--- config.mk ---
export PLATFORM = ihp-sg13g2
export DESIGN_NAME = quadratic_host_ctrl_flat
export DESIGN_NICKNAME = d
export VERILOG_FILES = /design/src/rtl/quadratic_host_ctrl_if.sv /design/src/rtl/quadratic_host_ctrl.sv /design/src/flat_wrapper.sv
export SDC_FILE = /design/constraint.sdc
export NUM_CORES = 1
export LEC_CHECK = 0
export BUFFER_PORTS_ARGS = -buffer_cell sg13g2_buf_2
export CORE_UTILIZATION = 49
export CTS_BUF_LIST = sg13g2_buf_8
export DETAILED_ROUTE_END_ITERATION = 8
export PLACE_DENSITY = 0.88
export SETUP_SLACK_MARGIN = 0.2
export SYNTH_ARGS = -nofsm -noshare
export SYNTH_HDL_FRONTEND = slang
export SYNTH_SLANG_ARGS = --single-unit
--- constraint.sdc ---
create_clock -name i_clk -period 1.2 [get_ports i_clk]
set_clock_uncertainty 0.2 [all_clocks]
set_input_delay 0.12 -clock i_clk [delete_from_list [all_inputs] [get_ports i_clk]]
set_output_delay 0.12 -clock i_clk [all_outputs]
set_load 0.02 [all_outputs]
--- src/rtl/quadratic_host_ctrl_if.sv ---
`default_nettype none
// ============================================================================
//  Module      : quadratic_host_ctrl_if
//  Description : Bundles the host-side valid/ready handshakes and the
//                solver-side strobe bus of quadratic_host_ctrl.
//                master : the controller (drives o_* signals)
//                slave  : the surrounding host + solver (drives i_* signals)
//  Ports       : none (signal bundle only)
//  Revision    : 1.0  initial release
// ============================================================================
interface quadratic_host_ctrl_if;
  // host request side
  logic       i_start_valid;
  logic       o_start_ready;
  logic [4:0] i_coef_a;
  logic [4:0] i_coef_b;
  logic [4:0] i_coef_c;
  // host response side
  logic       o_done_valid;
  logic       i_done_ready;
  logic [1:0] o_result_code;
  logic [3:0] o_x1;
  logic [3:0] o_x2;
  logic       o_busy;
  // solver strobe side
  logic       o_write_en;
  logic [4:0] o_data;
  logic       o_read_en;
  logic [1:0] i_result;
  logic [3:0] i_data;

  modport master (
    input  i_start_valid, i_coef_a, i_coef_b, i_coef_c, i_done_ready,
    input  i_result, i_data,
    output o_start_ready, o_done_valid, o_result_code, o_x1, o_x2, o_busy,
    output o_write_en, o_data, o_read_en
  );

  modport slave (
    output i_start_valid, i_coef_a, i_coef_b, i_coef_c, i_done_ready,
    output i_result, i_data,
    input  o_start_ready, o_done_valid, o_result_code, o_x1, o_x2, o_busy,
    input  o_write_en, o_data, o_read_en
  );
endinterface
`default_nettype wire

--- src/rtl/quadratic_host_ctrl.sv ---
`default_nettype none
// ============================================================================
//  Module      : quadratic_host_ctrl
//  Description : Initiator for the quadratic solver strobe interface. Accepts
//                one (a,b,c) set, writes it serially with write strobes,
//                waits for the solve, reads x1/x2 with read strobes and
//                returns result code + roots over a valid/ready handshake.
//  Ports       : i_clk   - clock, rising edge
//                i_rst_n - asynchronous active-low reset
//                bus     - quadratic_host_ctrl_if.master (host handshakes
//                          and solver strobe bus)
//  Revision    : 1.0  initial release
// ============================================================================
module quadratic_host_ctrl #(
  parameter int GAP_CYCLES  = 1,
  parameter int WAIT_CYCLES = 11,
  parameter int READ_LAT    = 1
) (
  input  logic                        i_clk,
  input  logic                        i_rst_n,
  quadratic_host_ctrl_if.master       bus
);

  localparam int MAX_A   = (GAP_CYCLES > WAIT_CYCLES) ? GAP_CYCLES : WAIT_CYCLES;
  localparam int MAX_CNT = (MAX_A > READ_LAT) ? MAX_A : READ_LAT;
  // counter only ever holds (N-1), so clog2(MAX) bits suffice
  localparam int CNT_W   = (MAX_CNT > 1) ? $clog2(MAX_CNT) : 1;

  localparam logic [CNT_W-1:0] C_GAP_LD  = CNT_W'(GAP_CYCLES - 1);
  localparam logic [CNT_W-1:0] C_WAIT_LD = CNT_W'(WAIT_CYCLES - 1);
  localparam logic [CNT_W-1:0] C_READ_LD = CNT_W'(READ_LAT - 1);

  localparam logic [3:0] S_IDLE   = 4'd0;
  localparam logic [3:0] S_WR_A   = 4'd1;
  localparam logic [3:0] S_GAP_A  = 4'd2;
  localparam logic [3:0] S_WR_B   = 4'd3;
  localparam logic [3:0] S_GAP_B  = 4'd4;
  localparam logic [3:0] S_WR_C   = 4'd5;
  localparam logic [3:0] S_WAIT   = 4'd6;
  localparam logic [3:0] S_RD_X1  = 4'd7;
  localparam logic [3:0] S_CAP_X1 = 4'd8;
  localparam logic [3:0] S_RD_X2  = 4'd9;
  localparam logic [3:0] S_CAP_X2 = 4'd10;
  localparam logic [3:0] S_DONE   = 4'd11;

  logic [3:0]       state_q, state_d;
  logic [CNT_W-1:0] cnt_q, cnt_d;
  logic [4:0]       coef_b_q, coef_b_d;
  logic [4:0]       coef_c_q, coef_c_d;

  logic             write_en_q, write_en_d;
  logic [4:0]       data_q, data_d;
  logic             read_en_q, read_en_d;
  logic             done_valid_q, done_valid_d;
  logic             busy_q, busy_d;
  logic [1:0]       result_code_q, result_code_d;
  logic [3:0]       x1_q, x1_d;
  logic [3:0]       x2_q, x2_d;

  logic             cnt_zero;
  assign cnt_zero = (cnt_q == '0);

  // --------------------------------------------------------------------------
  // State register (also holds the registered outputs)
  // --------------------------------------------------------------------------
  always_ff @(posedge i_clk or negedge i_rst_n) begin
    if (!i_rst_n) begin
      state_q       <= S_IDLE;
      cnt_q         <= '0;
      coef_b_q      <= '0;
      coef_c_q      <= '0;
      write_en_q    <= 1'b0;
      data_q        <= '0;
      read_en_q     <= 1'b0;
      done_valid_q  <= 1'b0;
      busy_q        <= 1'b0;
      result_code_q <= '0;
      x1_q          <= '0;
      x2_q          <= '0;
    end else begin
      state_q       <= state_d;
      cnt_q         <= cnt_d;
      coef_b_q      <= coef_b_d;
      coef_c_q      <= coef_c_d;
      write_en_q    <= write_en_d;
      data_q        <= data_d;
      read_en_q     <= read_en_d;
      done_valid_q  <= done_valid_d;
      busy_q        <= busy_d;
      result_code_q <= result_code_d;
      x1_q          <= x1_d;
      x2_q          <= x2_d;
    end
  end

  // --------------------------------------------------------------------------
  // Next-state logic. Timed states exit when the counter reaches zero; the
  // counter is reloaded on the transition into each timed state.
  // --------------------------------------------------------------------------
  always_comb begin
    state_d  = state_q;
    cnt_d    = cnt_q;
    coef_b_d = coef_b_q;
    coef_c_d = coef_c_q;
    case (state_q)
      S_IDLE: begin
        if (bus.i_start_valid) begin
          state_d  = S_WR_A;
          // a is written on the very next cycle straight from the input;
          // only b and c need holding
          coef_b_d = bus.i_coef_b;
          coef_c_d = bus.i_coef_c;
        end
      end
      S_WR_A: begin
        state_d = S_GAP_A;
        cnt_d   = C_GAP_LD;
      end
      S_GAP_A: begin
        if (cnt_zero) state_d = S_WR_B;
        else          cnt_d   = cnt_q - CNT_W'(1);
      end
      S_WR_B: begin
        state_d = S_GAP_B;
        cnt_d   = C_GAP_LD;
      end
      S_GAP_B: begin
        if (cnt_zero) state_d = S_WR_C;
        else          cnt_d   = cnt_q - CNT_W'(1);
      end
      S_WR_C: begin
        state_d = S_WAIT;
        cnt_d   = C_WAIT_LD;
      end
      S_WAIT: begin
        if (cnt_zero) state_d = S_RD_X1;
        else          cnt_d   = cnt_q - CNT_W'(1);
      end
      S_RD_X1: begin
        state_d = S_CAP_X1;
        cnt_d   = C_READ_LD;
      end
      S_CAP_X1: begin
        if (cnt_zero) state_d = S_RD_X2;
        else          cnt_d   = cnt_q - CNT_W'(1);
      end
      S_RD_X2: begin
        state_d = S_CAP_X2;
        cnt_d   = C_READ_LD;
      end
      S_CAP_X2: begin
        if (cnt_zero) state_d = S_DONE;
        else          cnt_d   = cnt_q - CNT_W'(1);
      end
      S_DONE: begin
        if (bus.i_done_ready) state_d = S_IDLE;
      end
      default: begin
        state_d = S_IDLE;
      end
    endcase
  end

  // --------------------------------------------------------------------------
  // Output logic. Strobes and status are decoded from the *next* state so the
  // registered outputs line up with the state they belong to. Captures happen
  // on the edge leaving WAIT / CAP_Xn.
  // --------------------------------------------------------------------------
  always_comb begin
    write_en_d    = (state_d == S_WR_A) || (state_d == S_WR_B) || (state_d == S_WR_C);
    read_en_d     = (state_d == S_RD_X1) || (state_d == S_RD_X2);
    done_valid_d  = (state_d == S_DONE);
    busy_d        = (state_d != S_IDLE);
    data_d        = '0;
    case (state_d)
      S_WR_A:  data_d = bus.i_coef_a;
      S_WR_B:  data_d = coef_b_q;
      S_WR_C:  data_d = coef_c_q;
      default: data_d = '0;
    endcase
    result_code_d = result_code_q;
    x1_d          = x1_q;
    x2_d          = x2_q;
    if ((state_q == S_WAIT)   && cnt_zero) result_code_d = bus.i_result;
    if ((state_q == S_CAP_X1) && cnt_zero) x1_d          = bus.i_data;
    if ((state_q == S_CAP_X2) && cnt_zero) x2_d          = bus.i_data;
  end

  assign bus.o_start_ready = (state_q == S_IDLE);
  assign bus.o_write_en    = write_en_q;
  assign bus.o_data        = data_q;
  assign bus.o_read_en     = read_en_q;
  assign bus.o_done_valid  = done_valid_q;
  assign bus.o_busy        = busy_q;
  assign bus.o_result_code = result_code_q;
  assign bus.o_x1          = x1_q;
  assign bus.o_x2          = x2_q;

endmodule
`default_nettype wire

--- src/flat_wrapper.sv ---
// flat-port wrapper written by rule: the top's interface ports become plain ports
module quadratic_host_ctrl_flat 
#(
  parameter int GAP_CYCLES  = 1,
  parameter int WAIT_CYCLES = 11,
  parameter int READ_LAT    = 1
)
  (i_clk, i_rst_n, bus_i_start_valid, bus_i_coef_a, bus_i_coef_b, bus_i_coef_c, bus_i_done_ready, bus_i_result, bus_i_data, bus_o_start_ready, bus_o_done_valid, bus_o_result_code, bus_o_x1, bus_o_x2, bus_o_busy, bus_o_write_en, bus_o_data, bus_o_read_en);
  quadratic_host_ctrl_if bus_i ();
  input  logic i_clk;
  input  logic i_rst_n;
  input wire logic [$bits(bus_i.i_start_valid)-1:0] bus_i_start_valid;
  input wire logic [$bits(bus_i.i_coef_a)-1:0] bus_i_coef_a;
  input wire logic [$bits(bus_i.i_coef_b)-1:0] bus_i_coef_b;
  input wire logic [$bits(bus_i.i_coef_c)-1:0] bus_i_coef_c;
  input wire logic [$bits(bus_i.i_done_ready)-1:0] bus_i_done_ready;
  input wire logic [$bits(bus_i.i_result)-1:0] bus_i_result;
  input wire logic [$bits(bus_i.i_data)-1:0] bus_i_data;
  output wire logic [$bits(bus_i.o_start_ready)-1:0] bus_o_start_ready;
  output wire logic [$bits(bus_i.o_done_valid)-1:0] bus_o_done_valid;
  output wire logic [$bits(bus_i.o_result_code)-1:0] bus_o_result_code;
  output wire logic [$bits(bus_i.o_x1)-1:0] bus_o_x1;
  output wire logic [$bits(bus_i.o_x2)-1:0] bus_o_x2;
  output wire logic [$bits(bus_i.o_busy)-1:0] bus_o_busy;
  output wire logic [$bits(bus_i.o_write_en)-1:0] bus_o_write_en;
  output wire logic [$bits(bus_i.o_data)-1:0] bus_o_data;
  output wire logic [$bits(bus_i.o_read_en)-1:0] bus_o_read_en;
  assign bus_i.i_start_valid = bus_i_start_valid;
  assign bus_i.i_coef_a = bus_i_coef_a;
  assign bus_i.i_coef_b = bus_i_coef_b;
  assign bus_i.i_coef_c = bus_i_coef_c;
  assign bus_i.i_done_ready = bus_i_done_ready;
  assign bus_i.i_result = bus_i_result;
  assign bus_i.i_data = bus_i_data;
  assign bus_o_start_ready = bus_i.o_start_ready;
  assign bus_o_done_valid = bus_i.o_done_valid;
  assign bus_o_result_code = bus_i.o_result_code;
  assign bus_o_x1 = bus_i.o_x1;
  assign bus_o_x2 = bus_i.o_x2;
  assign bus_o_busy = bus_i.o_busy;
  assign bus_o_write_en = bus_i.o_write_en;
  assign bus_o_data = bus_i.o_data;
  assign bus_o_read_en = bus_i.o_read_en;
  quadratic_host_ctrl #(.GAP_CYCLES(GAP_CYCLES), .WAIT_CYCLES(WAIT_CYCLES), .READ_LAT(READ_LAT)) u_core (.i_clk(i_clk), .i_rst_n(i_rst_n), .bus(bus_i));
endmodule
==> impl_results.md, run 1 <==
- Final #Nets: roughly 300
- Fin Hold WS: 0.0282 ns
- Status: finished with violations
- Metal4 wire len: 854 um
- Worst Setup Start Kind: register
- Top routing layer in use: Metal5
- First-pass GRT wire length: around 11000 um
- Crit path time final: 1.28 ns
- Syn Inst Count: between 100 and 150
- Tot Pwr: between 5 and 6 mW
- Simple-gate share of the synthesized area: 0.171
- Largest family of logic cells by synthesized area: simple AND/OR/NAND/NOR gates
- Relative slew slack: 0.896
- Routed length per instance: between 30 and 40 um
- Post-placement cell area: between 3000 and 4000 um2
- Yosys Warn Count: 1
- Register area share after synthesis: 0.584
- Root buf cell: buf_8
- Most common cell after layout, fill and taps aside: buf_2
- Die Wd: 115 um
- Post-Syn Area per Cell: 21.7 um2
- WL Metal3: between 3000 and 4000 um
- Final setup margin: -0.0772 ns
- Vias/cell: roughly 6.6
- Gr ovfl total: 0
- Tap cells: 0
- Clk sinks: 37
- Post-Syn Area: a little over 3000 um2
- Area growth, synth to finish: 51.5%
- DR vias: 1817
- Max-cap viol count: 0
- Die ar.: roughly 13000 um2
- # diodes: 0
- DR iter-0 viols: about 230
- Core area: ~6000 um2
- Worst-path fanout max: 5
- Distinct cell type count after synthesis: 28
- CP Class: register to register
- Worst skew pair latency: approximately 0.17 ns
- Vias in the first global route: 1632
- Row cnt: 20
- Period Utilization, post-route: 1.06
- CTS tree: done
- WL final: between 8000 and 9000 um
- Unrepaired setup endpoints after global routing: true
- Largest net degree at the start of global routing: 9
- ANT nets after route: 0
- CTS clk-pin slew, worst paths: 0.03 ns
- Initial core utilization: 0.518
- CP required: 1.02 ns
- Failing checks: setup timing
- Pins over their fanout limit: 0
- Top FF cell, synth: dfrbpq_1
- Xor and xnor area share after synthesis: 0
- Hold Crit Class: input port to asynchronous set/reset pin
- Worst ir drop on vdd: around 15 mV
- CP arrival: around 1.1 ns
- Share of layout cells above drive strength 1: 0.388
- Port Buffers: 44
- CTS buffer count: 9
- Final max-slew violation count: 0
- CTS Buffer Depth: 2
- Max Clk Rate: ~0.8 GHz
- Num ports: 45
- Slew at the pin closest to its max-slew limit: 0.261 ns
- # setup viols final: 8
- Syn_nets: ~170
- Initial antenna violation count: 0
- Seq cells post-synth: 37
- Post-synthesis compound-gate area fraction: 0.0654
- GRT Overall Usage: 0.0824
- Most frequent cells in the layout: 58 x buf_2, 30 x buf_1, 29 x dfrbpq_1
- DRT Pass-1 Iters: 4
- Final instance area: 4700 um2
- HPWL Detailed: between 4000 and 5000 um
- Final hold vios: 0
- Leakage Power: between 100 and 150 nW
- # DRC: 0
- Pwr dens: around 1300 nW/um2
- H-tree levels: 3
- Fin Setup TNS: -0.382 ns
- Filler cells: between 200 and 250
- Mux share of post-synthesis cell area: 0.129
- Metal2 Wirelength: approximately 4400 um
- Gp weighted congestion: between 0.4 and 0.5
- Critical path capture point type: register
- Die Span Y: 115 um
## final cells by class
class                           count  area (um2)  share of cell area
Sequential cell                    37        1830               0.389
Timing Repair Buffer              124        1390               0.295
Multi-Input combinational cell     90        1180               0.252
Clock buffer                        9         212              0.0452
Inverter                            9        50.8              0.0108
Clock inverter                      7        38.1             0.00811
## cells by family (layout without fill, tap and decap cells)
family,after synthesis,count (layout)
AO/OA/AOI/OAI,20,20
buffers and inverters,16,149
flip-flops,37,37
multiplexers,22,22
AND/OR/NAND/NOR,48,48
## final timing paths
kind | from | endpoint | slack [ns] | cells past startpoint
min in group i_clk | bus_i_start_valid | u_core.bus.o_data[2] | 0.03 | 3
max in group asynchronous | i_rst_n | u_core.coef_c_q[3] | 0.33 | 2
worst max-delay path | u_core.cnt_q[1] | u_core.bus.o_data[1] | -0.08 | 5
worst max register to register | u_core.cnt_q[1] | u_core.bus.o_data[1] | -0.08 | 5
worst min register to register | u_core.bus.o_x1[2] | u_core.bus.o_x1[2] | 0.11 | 1
worst min-delay path | i_rst_n | u_core.state_q[3] | 0.03 | 2
## critical path, stage by stage (launching register included)
cell,delay (ns)
dfrbpq_2,0.21
or4_1,0.28
nor4_2,0.14
buf_2,0.15
a22oi_1,0.08
o21ai_1,0.07
## report_power, final
part | switching (mW) | internal [mW] | total (mW)
clock network | 0.361 | 0.568 | 0.929
logic | 1.08 | 1.16 | 2.24
registers | 0.261 | 2.49 | 2.75
## metal layers
layer	vias up	GRT usage
Metal1	808	-
Metal4	4	0.00405
Metal5	-	0
Metal3	143	0.105
Metal2	862	0.237
## sequential cells by signal (all words and copies together), names as in the netlist
register / cells
u_core.bus.o_read_en: 1
u_core.state_q: 4
u_core.bus.o_busy: 1
u_core.bus.o_data: 5
u_core.cnt_q: 4
u_core.bus.o_x2: 4
u_core.bus.o_write_en: 1
u_core.bus.o_done_valid: 1
u_core.coef_c_q: 5
u_core.bus.o_result_code: 2
u_core.coef_b_q: 5
u_core.bus.o_x1: 4
## per-stage QoR
stage          utilization  setup WS (ns)  std cells
5_1_grt              0.785         -0.126        276
4_1_cts              0.758         0.0309        261
6_report             0.785        -0.0772        276
2_1_floorplan            -        -0.0457        143
3_5_place_dp         0.628         0.0155        213
3_3_place_gp         0.628         0.0494        213
## synth_stat cells, drive strengths merged (3+ instances only)
cell type | count | area [um2]
o21ai | 11 | 99.8
nand4 | 4 | 43.5
inv | 9 | 50.8
nand3 | 5 | 45.4
nor2 | 3 | 29.0
buf | 7 | 105
nand2b | 4 | 36.3
a22oi | 6 | 65.1
mux2 | 22 | 399
and2 | 4 | 38.1
nand3b | 4 | 50.8
nand2 | 8 | 58.1
dfrbpq | 37 | 1810
nor4 | 8 | 131
nor3 | 3 | 34.5
## repair_timing
item / CTS / global route
resized for setup: 17 / 12
hold endpoints to repair: 30 / 0
hold buffers: 22 / 0
endpoints found under the setup margin: 37 / 38
pin swaps: 11 / 12
setup buffers: 10 / 15
Power figures use the tool's default switching activity.
==> inputs of run 2 (changes only) <==
- BUFFER_PORTS_ARGS: -buffer_cell sg13g2_buf_2 -> -buffer_cell sg13g2_buf_4
==> impl_results.md, run 2 (same netlist as run 1, synthesis figures left out) <==
- Combinational share of power: 0.396
- Vias in the first global route: 1739
- Relative slew slack: 0.911
- Pins over their fanout limit: 0
- Max-cap viol count: 0
- R2R depth: 6
- Crit path time final: between 1 and 1.5 ns
- # DRC: 0
- Post-placement cell area: just under 4000 um2
- GRT Overall Usage: 0.0908
- DR vias: 1768
- Worst Hold Path EP: u_core.state_q[3]
- Die Span Y: approximately 110 um
- Final hold vios: 0
- First-pass GRT wire length: 12400 um
- DR iter-0 viols: 199
- Row cnt: 20
- CTS tree: done
- CP required: around 1.0 ns
- Filler cells: approximately 180
- Root buf cell: buf_8
- Reg2reg start: u_core.cnt_q[2]
- Worst-path cell chain: buf_2, nor4_2, buf_2, nor4_2, o21ai_1, nand3_1
- Clock share of power: 0.154
- Switching part of the total: 0.292
- Max Clk Rate: around 0.8 GHz
- CTS clk-pin slew, worst paths: roughly 0.03 ns
- DRT Pass-1 Iters: 4
- CTS buffer count: 9
- Critical Path Stages: 6
- Die Wd: roughly 110 um
- HPWL Detailed: 4950 um
- Initial antenna violation count: 0
- Worst Setup Start Kind: register
- Most frequent cells in the layout: 46 x buf_4, 29 x dfrbpq_1, 24 x buf_1
- Port Buffers: 44
- Routed length per instance: 33.5 um
- Hold-critical path depth: 4
- Vias/cell: about 6.5
- Critical path capture point type: register
- WL final: ~9000 um
- Gp weighted congestion: between 0.4 and 0.5
- Initial core utilization: 0.518
- Pwr dens: around 1200 nW/um2
- # setup viols final: 22
- Share of layout cells above drive strength 1: 0.396
- Clk sinks: 37
- Area growth, synth to finish: 57.5%
- Final #Nets: a little under 300
- Failing checks: setup timing
- ANT nets after route: 0
- # diodes: 0
- Crit path buf inv count: 2
- Worst skew pair latency: about 0.17 ns
- CTS Buffer Depth: 2
- Seq pwr share: 0.450
- H-tree levels: 3
- CP Class: register to register
- Unrepaired setup endpoints after global routing: true
- Slew at the pin closest to its max-slew limit: 0.223 ns
- Crit Reg-Reg Endpoint: u_core.cnt_q[0]
- Gr ovfl total: 0
- Hold Crit Class: input port to register
- Worst-path fanout max: 3
- Cell-internal power: roughly 4.3 mW
- Die ar.: 13100 um2
- CP max stage cell: nor4_2
- Status: finished with violations
- Worst slack at placement: -0.0444 ns
- Leakage Power: about 130 nW
- Flop2flop setup slack: -0.09 ns
- Net Sw Power: around 1.8 mW
- Max incr delay on CP: between 0.2 and 0.25 ns
- Final instance area: 4890 um2
- Period Utilization, post-route: 1.07
- Worst ir drop on vdd: roughly 13 mV
- Core area: between 5000 and 6000 um2
- CP arrival: around 1.1 ns
- Num ports: 45
- Most common cell after layout, fill and taps aside: buf_4
- Tap cells: 0
- Family with the most delay on the worst path: simple AND/OR/NAND/NOR gates
- Final setup margin: -0.0864 ns
- Largest net degree at the start of global routing: 9
- Hold Startpoint: bus_i_done_ready
- Final max-slew violation count: 0
run 2: how the worst max path moves through the flow:
stage | to | slack (ns) | start
final | u_core.cnt_q[0] | -0.09 | u_core.cnt_q[2]
after global routing | u_core.cnt_q[0] | -0.13 | u_core.cnt_q[2]
after CTS | u_core.bus.o_data[1] | -0.02 | u_core.cnt_q[2]
after detailed placement | u_core.bus.o_data[3] | -0.04 | u_core.cnt_q[2]
after global placement | u_core.bus.o_busy | 0.009 | u_core.cnt_q[2]
after floorplan | u_core.coef_c_q[0] | -0.05 | u_core.state_q[0]
run 2: power groups by stage:
stage          registers, mW  clock network [mW]  logic, mW
3_5_place_dp            2.75                   0       1.76
3_3_place_gp            2.72                   0       1.68
6_report                2.75               0.941       2.42
5_1_grt                 2.80               0.995       2.58
4_1_cts                 2.72               0.918       2.04
2_1_floorplan           2.83                   0      0.949
run 2: worst reg2reg max path, stage by stage (launching register included):
cell and delay [ns]:
dfrbpq_2 0.19, buf_2 0.09, nor4_2 0.22, buf_2 0.17, nor4_2 0.05, o21ai_1 0.14
nand3_1 0.10
run 2: repair_timing:
item | CTS | global route
hold buffers | 22 | 0
gates resized for setup | 18 | 24
setup endpoints to repair | 38 | 38
setup buffers | 14 | 7
pin swaps | 16 | 13
endpoints found under the hold margin | 28 | 0
run 2: layout make-up:
type | instances | area [um2] | area share
clock buffers | 9 | 212 | 0.0434
clock inverters | 7 | 38.1 | 0.00780
inverters | 9 | 63.5 | 0.0130
multi-input cells | 90 | 1180 | 0.241
flip-flops and latches | 37 | 1830 | 0.374
repair buffers | 118 | 1570 | 0.321
run 2: stage by stage:
step | utilization | instances | power (mW) | hold WS (ns) | TNS [ns]
after global routing | 0.816 | 270 | 6.37 | 0.0267 | -1.85
after detailed placement | 0.650 | 211 | 4.51 | 0.101 | -0.188
after global placement | 0.650 | 211 | 4.40 | 0.0985 | 0
final | 0.816 | 270 | 6.11 | 0.0272 | -0.590
after CTS | 0.785 | 263 | 5.68 | 0.0107 | -0.0636
after floorplan | - | 143 | 3.77 | 0.0170 | -0.457
run 2: routing by layer:
metal	up-vias	share of wire	wire length (um)	global-route usage
Metal2	819	0.54	4850	0.257
Metal5	-	0.00022	2	0
Metal4	2	0.13	1200	0.0125
Metal1	800	-	-	-
Metal3	147	0.33	2990	0.113
==> inputs of run 3 (changes only) <==
- BUFFER_PORTS_ARGS: -buffer_cell sg13g2_buf_4 -> -buffer_cell sg13g2_buf_2
- HOLD_SLACK_MARGIN: unset -> 0.15
==> impl_results.md, run 3 (same netlist as run 1, synthesis figures left out) <==
- Status: finished with violations
- Failing checks: setup timing
- Worst-path fanout max: 5
- Post-placement cell area: between 3000 and 4000 um2
- H-tree levels: 3
- Vias in the first global route: 1707
- Max-cap viol count: 0
- Crit path time final: approximately 1.3 ns
- Final hold vios: 0
- Slew at the pin closest to its max-slew limit: roughly 0.23 ns
- Crit Reg-Reg Endpoint: u_core.bus.o_data[2]
- Initial antenna violation count: 0
- Final #Nets: around 310
- Root buf cell: buf_8
- Largest net degree at the start of global routing: 9
- CTS buffer count: 9
- Die Span Y: around 110 um
- Fin Setup TNS: -0.760 ns
- Gp weighted congestion: 0.463
- CP Class: register to register
- Row cnt: 20
- CTS clk-pin slew, worst paths: ~0.030 ns
- Core area: 5990 um2
- Reg2reg start: u_core.cnt_q[0]
- Leakage Power: about 120 nW
- Routed length per instance: about 32 um
- DR vias: roughly 1900
- # placed instances: about 210
- Clk sinks: 37
- Max Clk Rate: a little under 0.8 GHz
- Worst skew pair latency: approximately 0.18 ns
- Unrepaired setup endpoints after global routing: true
- # DRC: 0
- Num ports: 45
- ANT nets after route: 0
- Tot Pwr: between 6 and 7 mW
- Port Buffers: 44
- Pwr dens: around 1300 nW/um2
- CTS Buffer Depth: 2
- CP arrival: roughly 1.1 ns
- Hold-critical path depth: 4
- Vias/cell: about 6.4
- Critical path capture point type: register
- HPWL Detailed: ~4500 um
- CTS tree: done
- # setup viols final: 25
- Worst ir drop on vdd: between 10 and 15 mV
- Die ar.: 13100 um2
- # diodes: 0
- Flop2flop setup slack: -0.08 ns
- Fin cells: 293
- Crit path from: u_core.cnt_q[0]
- DR iter-0 viols: between 200 and 250
- DRT Pass-1 Iters: 4
- Final instance area: roughly 5000 um2
- Die Wd: approximately 110 um
- Final max-slew violation count: 0
- First-pass GRT wire length: roughly 12000 um
- R2R depth: 6
- Initial core utilization: 0.518
- Worst Setup Start Kind: register
- Period Utilization, post-route: 1.07
- Tap cells: 0
- Pins over their fanout limit: 0
- Hold Crit Class: input port to register
- Fin Hold WS: around 0.077 ns
- Share of layout cells above drive strength 1: 0.372
- Hold Startpoint: bus_i_done_ready
- Area growth, synth to finish: 61.5%
- Relative slew slack: 0.906
- Worst Hold Path EP: u_core.state_q[1]
- Most frequent cells in the layout: 56 x buf_2, 37 x dlygate4sd3_1, 31 x buf_1
- GRT Overall Usage: 0.0905
- CP required: roughly 1.0 ns
- Most common cell after layout, fill and taps aside: buf_2
- WL final: roughly 9400 um
- Final setup margin: -0.0793 ns
- Gr ovfl total: 0
[run 3: cell types whose count changed in the layout (fill, tap and decap cells not counted), moves of 3 or more]
cell,delta
dlygate4sd3_1,+15
buf_1,+7
buf_2,+39
buf_4,-41
buf_8,+3
[run 3: metal layers]
| metal | up-vias | routed length [um] | global-route usage |
|---|---|---|---|
| Metal5 | - | 48 | 0 |
| Metal3 | 135 | 3240 | 0.115 |
| Metal1 | 846 | - | - |
| Metal4 | 4 | 1030 | 0.00626 |
| Metal2 | 895 | 5040 | 0.259 |
[run 3: critical path, cell delays in order (launching register included)]
cell	delay, ns
dfrbpq_2	0.19
or4_1	0.29
nor4_2	0.13
buf_2	0.14
buf_1	0.09
a22oi_1	0.07
o21ai_1	0.04
[run 3: repair_timing]
action | in CTS | in global routing
hold buffers | 37 | 2
hold endpoints to repair | 38 | 16
pin swaps | 11 | 13
resized for setup | 17 | 16
setup endpoints to repair | 37 | 59
setup buffers | 10 | 17
[run 3: how the worst max path moves through the flow]
stage / to / slack (ns) / cells after the start
CTS: u_core.bus.o_busy / 0.03 / 5
global route: u_core.bus.o_data[2] / -0.13 / 6
detailed placement: u_core.state_q[0] / 0.02 / 5
finish: u_core.bus.o_data[2] / -0.08 / 6
floorplan: u_core.coef_c_q[0] / -0.05 / 5
global placement: u_core.state_q[0] / 0.05 / 5
[run 3: where the power goes]
part | switching [mW] | total (mW) | internal [mW]
Clock | 0.368 | 0.936 | 0.568
Sequential | 0.236 | 2.72 | 2.49
Combinational | 1.19 | 2.64 | 1.45
[run 3: through the flow]
stage          setup slack (ns)   util
2_1_floorplan           -0.0457      -
3_3_place_gp             0.0494  0.628
3_5_place_dp             0.0155  0.628
4_1_cts                  0.0309  0.799
5_1_grt                  -0.129  0.837
6_report                -0.0793  0.837
[run 3: layout make-up]
type	count	area, um2
clock buffer	9	212
sequential	37	1830
inverter	9	50.8
multi-input combinational	90	1190
fill	177	978
clock inverter	7	38.1
timing repair buffer	141	1690
